==> config.mk <==
export PLATFORM = ihp-sg13g2
export DESIGN_NAME = booth_r4_seq
export DESIGN_NICKNAME = d
export VERILOG_FILES = /design/src/rtl/booth_pkg.sv /design/src/rtl/booth_r4_enc.sv /design/src/rtl/booth_r4_seq.sv
export SDC_FILE = /design/constraint.sdc
export NUM_CORES = 1
export LEC_CHECK = 0
export BUFFER_PORTS_ARGS = -buffer_cell sg13g2_buf_2
export CORE_MARGIN = 35
export CORE_UTILIZATION = 35
export DETAILED_ROUTE_END_ITERATION = 6
export PLACE_DENSITY = 0.54
export SLEW_MARGIN = 20
export SYNTH_ARGS = -nofsm -noshare
export SYNTH_HDL_FRONTEND = slang
export SYNTH_HIERARCHICAL = 1
export SYNTH_SLANG_ARGS = --single-unit
==> constraint.sdc <==
create_clock -name clk -period 5 [get_ports clk]
set_input_delay 0.5 -clock clk [delete_from_list [all_inputs] [get_ports clk]]
set_output_delay 0.5 -clock clk [all_outputs]
set_load 0.02 [all_outputs]
==> src/rtl/booth_pkg.sv <==
// Shared types and constants for the radix-4 Booth multiplier.
package booth_pkg;

  localparam int DEFAULT_WIDTH = 16;

  typedef enum logic [1:0] {
    IDLE = 2'd0,
    CALC = 2'd1,
    DONE = 2'd2
  } state_t;

  typedef struct packed {
    logic neg;
    logic one;
    logic two;
  } booth_digit_t;

endpackage

==> src/rtl/booth_r4_enc.sv <==
// Radix-4 Booth recoder: multiplier triplet to {neg, one, two} digit select.
module booth_r4_enc
  import booth_pkg::*;
(
  input  logic [2:0]   i_triplet,
  output booth_digit_t o_digit
);

  // 111 is -0; neg is cleared so the adder sees a plain zero
  always_comb begin
    o_digit = '0;
    unique case (i_triplet)
      3'b001, 3'b010: o_digit.one = 1'b1;
      3'b011:         o_digit.two = 1'b1;
      3'b100:         begin o_digit.neg = 1'b1; o_digit.two = 1'b1; end
      3'b101, 3'b110: begin o_digit.neg = 1'b1; o_digit.one = 1'b1; end
      default:        o_digit = '0;
    endcase
  end

endmodule

==> src/rtl/booth_r4_seq.sv <==
// Iterative signed radix-4 Booth multiplier, one digit per cycle on a shared adder.
// Optional BOOTH_EARLY_EXIT_EN ends CALC once the remaining multiplier digits are all zero.
module booth_r4_seq
  import booth_pkg::*;
#(
  parameter int WIDTH = DEFAULT_WIDTH,
  parameter int CNT_W = $clog2(WIDTH/2) + 1
) (
  input  logic                 clk,
  input  logic                 rst_n,
  input  logic                 in_valid,
  output logic                 in_ready,
  input  logic [WIDTH-1:0]     a,
  input  logic [WIDTH-1:0]     b,
  output logic                 out_valid,
  input  logic                 out_ready,
  output logic [2*WIDTH-1:0]   product,
  output logic                 busy
);

  localparam logic [CNT_W-1:0] LAST_CNT = CNT_W'(WIDTH/2 - 1);

  state_t               r_state;
  logic [2*WIDTH-1:0]   r_mcand;
  logic [WIDTH:0]       r_mplier;
  logic [2*WIDTH-1:0]   r_acc;
  logic [CNT_W-1:0]     r_cnt;

  booth_digit_t         w_digit;
  logic [2*WIDTH-1:0]   w_sel;
  logic [2*WIDTH-1:0]   w_addend;
  logic [2*WIDTH-1:0]   w_sum;
  logic                 w_last;

  // mcand shifts left by 2 and mplier right by 2 each cycle, so the
  // current digit is always at mplier[2:0] and needs no 2i shifter
  booth_r4_enc u_enc (
    .i_triplet (r_mplier[2:0]),
    .o_digit   (w_digit)
  );

  always_comb begin
    w_sel = '0;
    if (w_digit.two)
      w_sel = r_mcand << 1;
    else if (w_digit.one)
      w_sel = r_mcand;
    w_addend = w_digit.neg ? ~w_sel : w_sel;
    w_sum    = r_acc + w_addend + {{(2*WIDTH-1){1'b0}}, w_digit.neg};
  end

`ifdef BOOTH_EARLY_EXIT_EN
  assign w_last = (r_cnt == LAST_CNT) | (&r_mplier[WIDTH:2]) | ~(|r_mplier[WIDTH:2]);
`else
  assign w_last = (r_cnt == LAST_CNT);
`endif

  always_ff @(posedge clk or negedge rst_n) begin
    if (!rst_n) begin
      r_state  <= IDLE;
      r_mcand  <= '0;
      r_mplier <= '0;
      r_acc    <= '0;
      r_cnt    <= '0;
    end else begin
      unique case (r_state)
        IDLE: begin
          if (in_valid) begin
            r_mcand  <= {{WIDTH{a[WIDTH-1]}}, a};
            r_mplier <= {b, 1'b0};
            r_acc    <= '0;
            r_cnt    <= '0;
            r_state  <= CALC;
          end
        end
        CALC: begin
          r_acc    <= w_sum;
          r_mcand  <= r_mcand << 2;
          r_mplier <= {{2{r_mplier[WIDTH]}}, r_mplier[WIDTH:2]};
          r_cnt    <= r_cnt + CNT_W'(1);
          if (w_last)
            r_state <= DONE;
        end
        DONE: begin
          if (out_ready)
            r_state <= IDLE;
        end
        default: r_state <= IDLE;
      endcase
    end
  end

  assign in_ready  = (r_state == IDLE);
  assign busy      = (r_state == CALC);
  assign out_valid = (r_state == DONE);
  assign product   = r_acc;

endmodule

Yosys cells after proc, flatten, opt, wreduce, memory -nomap -nowiden
Index checks and enable logic that the tools add are counted.
{ "word_totals": {"ff_bits": 87, "wordCells": 49} }
{ "classes": {"reduce_logical": 8, "add_sub_neg": 3, "n_eq_ne": 12, "bitwise": 2, "n_mux": 18} }
{ "op_table": {"columns": ["op", "n"], "rows": [
  ["32-bit two-way mux", 5],
  ["32-bit one-hot mux with 2 select lines", 2],
  ["17-bit one-hot mux with 2 select lines", 1],
  ["32-bit by 1-bit adder with 32-bit output", 1],
  ["32-bit adder", 1],
  ["32-bit NOT", 1],
  ["17-bit two-way mux", 1],
  ["3-bit equality test (second input constant)", 3],
  ["4-bit one-hot mux with 2 select lines", 1],
  ["3-bit by 2-bit equality test with 1-bit output (second input constant)", 2],
  ["2-bit two-way mux", 3],
  ["2-bit one-hot mux with 3 select lines", 1],
  ["3-bit AND reduction", 2],
  ["4-bit by 1-bit adder with 4-bit output (second input constant)", 1],
  ["4-bit by 3-bit equality test with 1-bit output (second input constant)", 1],
  ["4-bit two-way mux", 1],
  ["2-bit by 1-bit != test with 1-bit output (second input constant)", 2],
  ["4-bit OR reduction", 1],
  ["3-bit by 1-bit equality test with 1-bit output (second input constant)", 1],
  ["1-bit two-way mux", 3],
  ["3-bit OR reduction", 1],
  ["2-bit by 1-bit equality test with 1-bit output (second input constant)", 1],
  ["2-bit equality test (second input constant)", 1],
  ["2-bit zero test", 1],
  ["other kinds (5)", 5]
]} }

Longest topological paths before layout
Gate-level depths: netlist of the first run.
{ "logic_depth": {"ltp_word": 10, "depth_mapped": 24, "depth_no_buf": 18} }

Cells and area by module
Netlist of the first run, hierarchy kept.
{ "by_module_without_submodules": {"columns": ["mod", "area_per_inst_um2", "seq_area_each_um2", "instances", "cells_each"], "rows": [
  ["booth_r4_seq", 12399.0, 4262.0, 1, 928],
  ["booth_r4_enc", 59.9, 0.0, 1, 6]
]} }

Least setup slack after synthesis of the first run
Ideal clock, no wire load.
{ "synth_path": {"path_type": "register to register", "startpoint": "register r_mplier[1]", "endpoint": "register r_acc[30], in the netlist product[30]", "setup_time_ns": 0.119, "path_stages_with_launch": 24, "n_path_buf": 5, "setup_slack_ns": 2.049, "period_less_slack_ns": 2.951, "arrival_time_ns": 2.832, "path_cell_list": "dfrbpq_1 nand2b_1 o21ai_1 buf_16 buf_16 buf_8 a21oi_1 a221oi_1 buf_1 xnor2_1 nor4_1 nand2_1 nor3_1 o21ai_1 o21ai_1 buf_4 o21ai_1 nor2_1 o21ai_1 nand2_2 mux2_1 o21ai_1 nand3_1 a21o_1"} }
{ "synth_lines": {"columns": ["item", "line_no", "text"], "rows": [
  ["start, declared", "booth_r4_seq.sv:25", "logic [WIDTH:0] r_mplier;"],
  ["start signal, assigned", "booth_r4_seq.sv:70", "r_mplier <= {b, 1'b0};"],
  ["start signal, assigned", "booth_r4_seq.sv:79", "r_mplier <= {{2{r_mplier[WIDTH]}}, r_mplier[WIDTH:2]};"],
  ["end signal, assigned", "booth_r4_seq.sv:77", "r_acc <= w_sum;"],
  ["end, declared", "booth_r4_seq.sv:26", "logic [2*WIDTH-1:0] r_acc;"]
]} }

==> results of run 1 <==
[layer usage]
layer   track usage [%]  share of wire, %  vias to the layer above  routed length (microns)
Metal5                0                 0                        -                        0
Metal4                0               2.0                        0                      516
Metal3            9.103                48                       79                    12240
Metal2            11.82                50                     2839                    12950
Metal1                -                 -                     3463                        -
[layout make-up]
class	count	area share, %
clock buffer	17	5.543
sequential	87	31.53
inverter	30	1.221
multi-input combinational	715	51.98
timing repair buffer	157	9.368
clock inverter	9	0.3624
[how the worst min path moves through the flow]
stage | from | endpoint | slack (ns) | cells past startpoint
after floorplan | r_mplier[3] | r_mplier[3] | 0.26 | 2
after global placement | r_mplier[5] | r_mplier[5] | 0.27 | 2
after detailed placement | r_mplier[9] | r_mplier[9] | 0.28 | 2
after CTS | r_mplier[9] | r_mplier[9] | 0.28 | 2
after global routing | r_mplier[4] | r_mplier[4] | 0.30 | 2
final | r_mplier[9] | r_mplier[9] | 0.28 | 2
[registers in the layout (all words and copies together), names as in the netlist]
register,cells
product,32
r_mcand,32
r_mplier,17
r_cnt,4
r_state,2
[cell usage after synthesis (2+ instances only)]
| master | count |
|---|---|
| buf_2 | 7 |
| nor2_1 | 28 |
| a22oi_1 | 64 |
| buf_4 | 5 |
| nand2_1 | 126 |
| mux2_1 | 4 |
| xnor2_1 | 38 |
| a21oi_1 | 75 |
| or2_1 | 17 |
| xor2_1 | 11 |
| a21o_1 | 24 |
| inv_1 | 29 |
| o21ai_1 | 116 |
| buf_16 | 4 |
| nor4_1 | 3 |
| dfrbpq_1 | 87 |
| and2_1 | 40 |
| nand4_1 | 3 |
| buf_1 | 82 |
| nand2b_1 | 12 |
| a221oi_1 | 23 |
| or3_1 | 3 |
| nand3b_1 | 23 |
| and3_1 | 19 |
| nor2_2 | 2 |
| nand3_1 | 30 |
| nor3_1 | 20 |
| nor2b_1 | 31 |
| buf_8 | 4 |
[per-stage QoR]
| step | cells | instance area, sq um | setup slack (ns) | hold slack [ns] |
|---|---|---|---|---|
| floorplan | 934 | 12460 | 2.049 | 0.2616 |
| detailed placement | 989 | 12720 | 1.021 | 0.2757 |
| CTS | 1015 | 13520 | 1.008 | 0.2846 |
| global route | 1015 | 13520 | 0.6039 | 0.3005 |
| global placement | 989 | 12720 | 1.126 | 0.2715 |
| finish | 1015 | 13520 | 1.029 | 0.2791 |
[kinds of logic after synthesis]
family	after synthesis	synth area share [%]
compound gates	302	24.61
simple gates	360	25.49
mux	4	0.5825
flops	87	34.21
buf+inv	132	9.408
xor+xnor	49	5.709
[worst max-delay path, cell delays in order (launching register included)]
cell and delay, ns:
dfrbpq_1 0.21, nand2b_1 0.10, o21ai_1 0.12, buf_1 0.18
buf_1 0.18, buf_1 0.17, buf_1 0.19, nor2b_1 0.06
a22oi_1 0.09, xnor2_1 0.19, and3_1 0.14, o21ai_1 0.18
nand4_1 0.16, a221oi_1 0.29, o21ai_1 0.30, o21ai_1 0.30
inv_2 0.08, a221oi_1 0.24, nand2_2 0.16, mux2_1 0.15
o21ai_1 0.12, nand3_1 0.10, a21o_1 0.12
==> impl_metrics.py, run 1 <==
metrics = {
    "clocking": {
        "htreeDepth": 4,
        "clock_sinks": 87,
        "clk_pin_slew_ns": 0.03,
        "clk_path_buf_depth": 2,
        "postCtsSetupBuffers": 0,
        "clkLatencyLatePin_ns": 0.30,
        "cts_resized": 0,
        "cts_made_buffers": 17,
        "cts_hold_buffers": 0,
        "tritoncts": "done",
        "cts.root.buffer_cell": "buf_8",
    },
    "floorplanning": {
        "fp.dieW_microns": 258.7,
        "core_area_sq_mm": 0.03494,
        "taps": 0,
        "placementRows": 49,
        "die_h_microns": 258.7,
        "start_util_pct": 35.66,
        "dieArea_sq_mm": 0.06692,
        "io_pins": 71,
    },
    "critical_path": {
        "ff2ff_setup_slack_ns": 1.03,
        "r2r-end": "product[30]",
        "reg2regPathDepth": 22,
        "path_max_fanout": 8,
        "worstSetupEndpointType": "flop",
        "crit_type": "flop to flop",
        "worstSetupEndpoint": "product[30]",
        "required_ns": 5.19,
        "crit_start": "r_mplier[1]",
        "arrival_ns": 4.16,
        "reg2reg_from": "r_mplier[1]",
        "worstSetupStartpointType": "flop",
    },
    "grt": {
        "grt_pass1_wl_microns": 40730,
        "antenna_found_initial": 0,
        "grt_overflow": 0,
        "grt_usage_pct": 5.171,
        "grt_max_degree": 17,
        "grt_pass1_vias": 6442,
    },
    "yosys": {
        "yosys.cell_types.count": 33,
        "synthTopCellsByArea": "dfrbpq_1, o21ai_1, nand2_1",
        "ys_ff_latch": 87,
        "synth_nets": 970,
        "synth_area_per_cell_sq_um": 13.34,
        "yosysTopAreaCell": "dfrbpq_1",
        "ys.flop_type": "dfrbpq_1",
        "syn_area_sq_mm": 0.01246,
        "ys_warn_count": 4,
        "yosysTopAreaCellShare_pct": 34.21,
        "ys_seq_area_share_pct": 34.21,
        "synth_cells": 934,
    },
    "routing": {
        "wl_per_cell_microns": 25.32,
        "drcViolationCount": 0,
        "wl_microns": 25700,
        "num_vias": 6381,
        "drtIter0Drc": 349,
        "first_pass_iters": 4,
        "ant_nets": 0,
        "vias_per_cell": 6.287,
    },
    "finish": {
        "register_area_sq_mm": 0.004262,
        "mostFrequentLayoutCells": "nand2_1, o21ai_1, buf_1, dfrbpq_1, a21oi_1",
        "syn_to_final_growth_pct": 8.489,
        "final_common_cell": "nand2_1",
        "num-nets-final": 1044,
        "multiInputGateArea_sq_mm": 0.007027,
        "fill_cells": 2297,
        "layout-drive-gt1-share_pct": 9.064,
        "utilization_pct": 38.69,
        "antennaDiodeCount": 0,
    },
    "sta": {
        "slew_headroom_pct": 79.97,
        "fin_crit_sh_pct": 79.41,
        "fmax_mhz": 251.9,
        "final.setup_skew_ns": 0.005531,
        "layout_min_cycle_time_ns": 3.971,
        "slew_viol_final": 0,
        "tns_ns": 0,
        "rsz0062_at_grt": "no",
        "hold_viol_final": 0,
        "worstMarginPinSlew_ns": 0.5021,
        "setup_viol": 0,
        "fanout_violations": 1,
    },
    "hold_path": {
        "hold_class": "flop to flop",
    },
    "placement": {
        "dp_hpwl_microns": 20360,
        "gp_congestion": 0.5088,
        "port_buffers": 70,
    },
    "flow_run": {
        "max-cap-violations": 0,
    },
    "outcome": {
        "violations": "max-fanout violations",
        "status": "finished, violations left",
    },
}
Power of run 1 is left out: the tool's default activity adds up to more than one toggle a clock period on the data nets, which glitch-free logic cannot reach.
==> run 2: changes to the inputs <==
- PLACE_DENSITY: 0.54 -> 0.56
- clock period: 5 -> 3.25 ns (I/O delays scaled with it)
==> run 2 against run 1 <==
The flow still finishes with violations (max-fanout violations). Hold slack lost 0.079 ns. Sequential cell count did not move. Setup slack lost 0.87 ns. Largest cell class unchanged. Clock skew increased by 0.0071 ns. First-iteration DRC count shrank 22%.
==> impl_metrics.py, run 2 (synthesized netlist as in run 1, its figures left out) <==
metrics = {
    "critical_path": {
        "reg2regPathDepth": 24,
        "path_common_cell": "o21ai_1",
        "worstSetupEndpoint": "product[30]",
        "ff2ff_setup_slack_ns": 0.16,
        "required_ns": 3.43,
        "arrival_ns": 3.28,
        "reg2reg_from": "r_mplier[1]",
        "critPathSlowestCell": "o21ai_1",
        "worstSetupStartpointType": "flop",
        "r2r-end": "product[30]",
        "crit_chain": "nand2b_1 -> o21ai_1 -> buf_8 -> buf_8 -> buf_2 -> nand3b_1 -> a221oi_1 -> xnor2_1 -> nor4_2 -> buf_2 -> buf_1 -> nand3_1 -> nand4_1 -> a22oi_1 -> o21ai_1 -> o21ai_1 -> inv_2 -> a221oi_1 -> buf_2 -> nand2_2 -> mux2_1 -> o21ai_1 -> nand3_1 -> a21o_1",
        "path_max_fanout": 8,
        "crit_type": "flop to flop",
        "crit_start": "r_mplier[1]",
        "max_stage_delay_ns": 0.24,
        "worstSetupEndpointType": "flop",
    },
    "floorplanning": {
        "die_h_microns": 258.7,
        "taps": 0,
        "core_area_sq_mm": 0.03494,
        "start_util_pct": 35.66,
        "fp.dieW_microns": 258.7,
        "placementRows": 49,
        "dieArea_sq_mm": 0.06692,
        "io_pins": 71,
    },
    "grt": {
        "grt_overflow": 0,
        "grt_pass1_wl_microns": 41340,
        "grt_pass1_vias": 6733,
        "grt_max_degree": 17,
        "antenna_found_initial": 0,
        "grt_usage_pct": 5.224,
    },
    "sta": {
        "rsz0062_at_grt": "yes",
        "setup_viol": 0,
        "fmax_mhz": 323.3,
        "layout_min_cycle_time_ns": 3.093,
        "fin_crit_sh_pct": 95.16,
        "slew_viol_final": 0,
        "hold_viol_final": 0,
        "fanout_violations": 1,
        "whs_ns": 0.2003,
        "final.setup_skew_ns": 0.01266,
        "worstMarginPinSlew_ns": 0.4108,
        "slew_headroom_pct": 83.62,
    },
    "hold_path": {
        "hold_class": "input pin to flop",
    },
    "finish": {
        "fill_cells": 2256,
        "layout-drive-gt1-share_pct": 12.97,
        "mostFrequentLayoutCells": "nand2_1, o21ai_1, buf_1",
        "final_area_sq_mm": 0.01422,
        "final_common_cell": "nand2_1",
        "num-nets-final": 1108,
        "antennaDiodeCount": 0,
        "utilization_pct": 40.70,
        "syn_to_final_growth_pct": 14.11,
    },
    "routing": {
        "first_pass_iters": 4,
        "vias_per_cell": 6.111,
        "wl_microns": 26460,
        "drcViolationCount": 0,
        "ant_nets": 0,
        "drtIter0Drc": 271,
        "wl_per_cell_microns": 24.52,
        "num_vias": 6594,
    },
    "clocking": {
        "tritoncts": "done",
        "clk_path_buf_depth": 2,
        "cts.root.buffer_cell": "buf_8",
        "cts_made_buffers": 17,
        "clock_sinks": 87,
        "clkLatencyLatePin_ns": 0.30,
        "htreeDepth": 4,
        "clk_pin_slew_ns": 0.03,
    },
    "placement": {
        "gp_congestion": 0.5117,
        "dp_hpwl_microns": 20580,
        "dpl-instance-area_sq_mm": 0.01304,
        "port_buffers": 70,
    },
    "outcome": {
        "status": "finished, violations left",
        "violations": "max-fanout violations",
    },
    "flow_run": {
        "max-cap-violations": 0,
    },
}
[run 2: how the worst min path moves through the flow]
stage           startpoint  slack, ns  cells past startpoint     endpoint
2_1_floorplan  r_mplier[3]       0.26                      2  r_mplier[3]
5_1_grt               a[1]       0.15                      3   r_mcand[1]
3_3_place_gp   r_mplier[8]       0.27                      2  r_mplier[8]
6_report              a[1]       0.20                      3   r_mcand[1]
4_1_cts               a[0]       0.17                      3   r_mcand[0]
3_5_place_dp   r_mplier[8]       0.27                      2  r_mplier[8]
[run 2: area by class of cell]
type,count,area [sq um],share of cell area (%)
Timing Repair Buffer,221,1903,13.39
Clock inverter,9,48.99,0.3445
Sequential cell,87,4267,30.01
Inverter,30,165.1,1.161
Multi-Input combinational cell,715,7085,49.83
Clock buffer,17,749.3,5.270
[run 2: critical path: cells and delay by family (launching register included)]
| kind | cells | cell delay [ns] |
|---|---|---|
| AO/OA/AOI/OAI | 8 | 1.20 |
| XOR/XNOR | 1 | 0.16 |
| buffers and inverters | 7 | 0.64 |
| flip-flops | 1 | 0.21 |
| multiplexers | 1 | 0.15 |
| AND/OR/NAND/NOR | 7 | 0.62 |
[run 2: timing repair]
item | 4_1_cts | 5_1_grt
endpoints found under the setup margin | 0 | 7
hold buffers | 0 | 0
gates resized for setup | 0 | 35
setup buffers | 0 | 32
[run 2: per-stage QoR]
| stage | setup TNS [ns] | worst slack (ns) | cells |
|---|---|---|---|
| 2_1_floorplan | 0 | 0.2992 | 934 |
| 3_3_place_gp | 0 | 0.08292 | 1023 |
| 3_5_place_dp | 0 | 0.02221 | 1023 |
| 4_1_cts | 0 | 0.005223 | 1049 |
| 5_1_grt | -0.1477 | -0.07800 | 1079 |
| 6_report | 0 | 0.1572 | 1079 |
[run 2: routing by layer]
layer	routed length [microns]	global-route usage, %
Metal4	179	0
Metal5	0	0
Metal2	13700	11.94
Metal3	12580	9.200
Power of run 2 is left out for the same reason.
==> run 3: changes to the inputs <==
- PLACE_DENSITY: 0.56 -> 0.54
- clock period: 3.25 -> 3.7 ns (I/O delays scaled with it)
==> run 3 against run 2 <==
The run still ends with max-fanout violations unresolved. Maximum frequency shrank 7.8%. Clock skew increased by 0.0036 ns. Hold slack improved by 0.046 ns. Clock-buffer cell count stayed put. Non-clock buffer count is 48 lower. Design area is 3.9% lower. Sequential cell count did not move. Die area stayed put. Final cell count decreased by 4.4%. Critical path type unchanged.
==> impl_metrics.py, run 3 (synthesized netlist as in run 1, its figures left out) <==
metrics = {
    "sta": {
        "layout_min_cycle_time_ns": 3.356,
        "hold_viol_final": 0,
        "fmax_mhz": 298.0,
        "fin_crit_sh_pct": 90.70,
        "tns_ns": 0,
        "worstMarginPinSlew_ns": 0.4396,
        "fanout_violations": 1,
        "whs_ns": 0.2458,
        "final.setup_skew_ns": 0.01627,
        "setup_viol": 0,
        "rsz0062_at_grt": "no",
        "slew_viol_final": 0,
        "slew_headroom_pct": 82.47,
    },
    "routing": {
        "wl_microns": 25860,
        "wl_metal2_microns": 13240,
        "ant_nets": 0,
        "dr_wl_metal4_microns": 325,
        "drtIter0Drc": 310,
        "drcViolationCount": 0,
        "num_vias": 6458,
        "vias_per_cell": 6.264,
        "first_pass_iters": 4,
        "dr_wl_metal3_microns": 12290,
        "wl_per_cell_microns": 25.08,
    },
    "clocking": {
        "cts.root.buffer_cell": "buf_8",
        "clock_sinks": 87,
        "clkLatencyLatePin_ns": 0.31,
        "clk_pin_slew_ns": 0.03,
        "tritoncts": "done",
        "clk_path_buf_depth": 2,
        "cts_made_buffers": 17,
        "htreeDepth": 4,
    },
    "critical_path": {
        "r2r-end": "product[30]",
        "path_common_cell": "a21oi_1",
        "reg2reg_from": "r_mplier[2]",
        "crit_type": "flop to flop",
        "crit_chain": "inv_1 -> a21oi_1 -> buf_1 -> buf_1 -> buf_1 -> a21oi_1 -> a221oi_1 -> nor3_1 -> o21ai_1 -> a21oi_1 -> a22oi_1 -> o21ai_1 -> o21ai_1 -> buf_1 -> nor3_1 -> a21oi_1 -> a221oi_1 -> buf_1 -> a21oi_1 -> nand3_1 -> or2_1 -> a21oi_1 -> a21o_1",
        "max_stage_delay_ns": 0.38,
        "worstSetupStartpointType": "flop",
        "path_max_fanout": 8,
        "worstSetupEndpointType": "flop",
        "reg2regPathDepth": 23,
        "arrival_ns": 3.54,
        "required_ns": 3.89,
        "ff2ff_setup_slack_ns": 0.34,
        "critPathSlowestCell": "a221oi_1",
    },
    "finish": {
        "num-nets-final": 1060,
        "antennaDiodeCount": 0,
        "layout-drive-gt1-share_pct": 9.699,
        "utilization_pct": 39.11,
        "final_common_cell": "nand2_1",
        "syn_to_final_growth_pct": 9.653,
        "mostFrequentLayoutCells": "nand2_1, o21ai_1, buf_1",
    },
    "placement": {
        "dp_hpwl_microns": 20470,
        "port_buffers": 70,
        "gp_congestion": 0.5100,
    },
    "hold_path": {
        "hp-start": "a[0]",
        "hold_path_end": "r_mcand[0]",
        "hold_class": "input pin to flop",
        "min_path_cells": 3,
    },
    "outcome": {
        "violations": "max-fanout violations",
        "status": "finished, violations left",
    },
    "floorplanning": {
        "start_util_pct": 35.66,
        "core_area_sq_mm": 0.03494,
        "io_pins": 71,
        "placementRows": 49,
        "fp.dieW_microns": 258.7,
        "die_h_microns": 258.7,
        "dieArea_sq_mm": 0.06692,
        "taps": 0,
    },
    "flow_run": {
        "max-cap-violations": 0,
    },
    "grt": {
        "grt_pass1_vias": 6373,
        "grt_overflow": 0,
        "grt_pass1_wl_microns": 40190,
        "grt_usage_pct": 5.086,
        "antenna_found_initial": 0,
        "grt_max_degree": 17,
    },
}
==> run 3: how the worst max path moves through the flow <==
stage / end / slack (ns) / from
after floorplan: product[30] / 0.75 / r_mplier[1]
after global placement: product[30] / 0.22 / r_mplier[0]
after detailed placement: product[30] / 0.20 / r_mplier[0]
after CTS: product[30] / 0.19 / r_mplier[1]
after global routing: product[30] / 0.01 / r_mplier[2]
final: product[30] / 0.34 / r_mplier[2]
==> run 3: area by class of cell <==
cell class | instances | area [sq um]
Sequential cell | 87 | 4262
Fill cell | 2279 | 21280
Clock inverter | 9 | 48.99
Clock buffer | 17 | 749.3
Multi-Input combinational cell | 715 | 7038
Inverter | 30 | 165.1
Timing Repair Buffer | 173 | 1401
==> run 3: stage by stage <==
step / cells / cell area (sq um) / setup WS (ns)
global placement: 998 / 12800 / 0.2222
global route: 1031 / 13660 / 0.01138
detailed placement: 998 / 12800 / 0.1998
CTS: 1024 / 13600 / 0.1948
floorplan: 934 / 12460 / 0.7492
finish: 1031 / 13660 / 0.3442
==> run 3: worst max-delay path, delay by kind of cell (launching register included) <==
kind | cells | cell delay (ns)
compound gates | 13 | 1.71
buf+inv | 6 | 0.89
simple gates | 4 | 0.45
flops | 1 | 0.22
==> run 3: repair_timing <==
action,CTS,global route
setup endpoints to repair,0,6
resized for setup,0,2
hold buffers,0,0
setup buffers,0,7
==> run 3: per-layer routing <==
metal	share of wire (%)	track usage [%]
Metal5	0	0
Metal4	1.3	0
Metal3	48	8.887
Metal2	51	11.71
Power of run 3 is left out for the same reason.
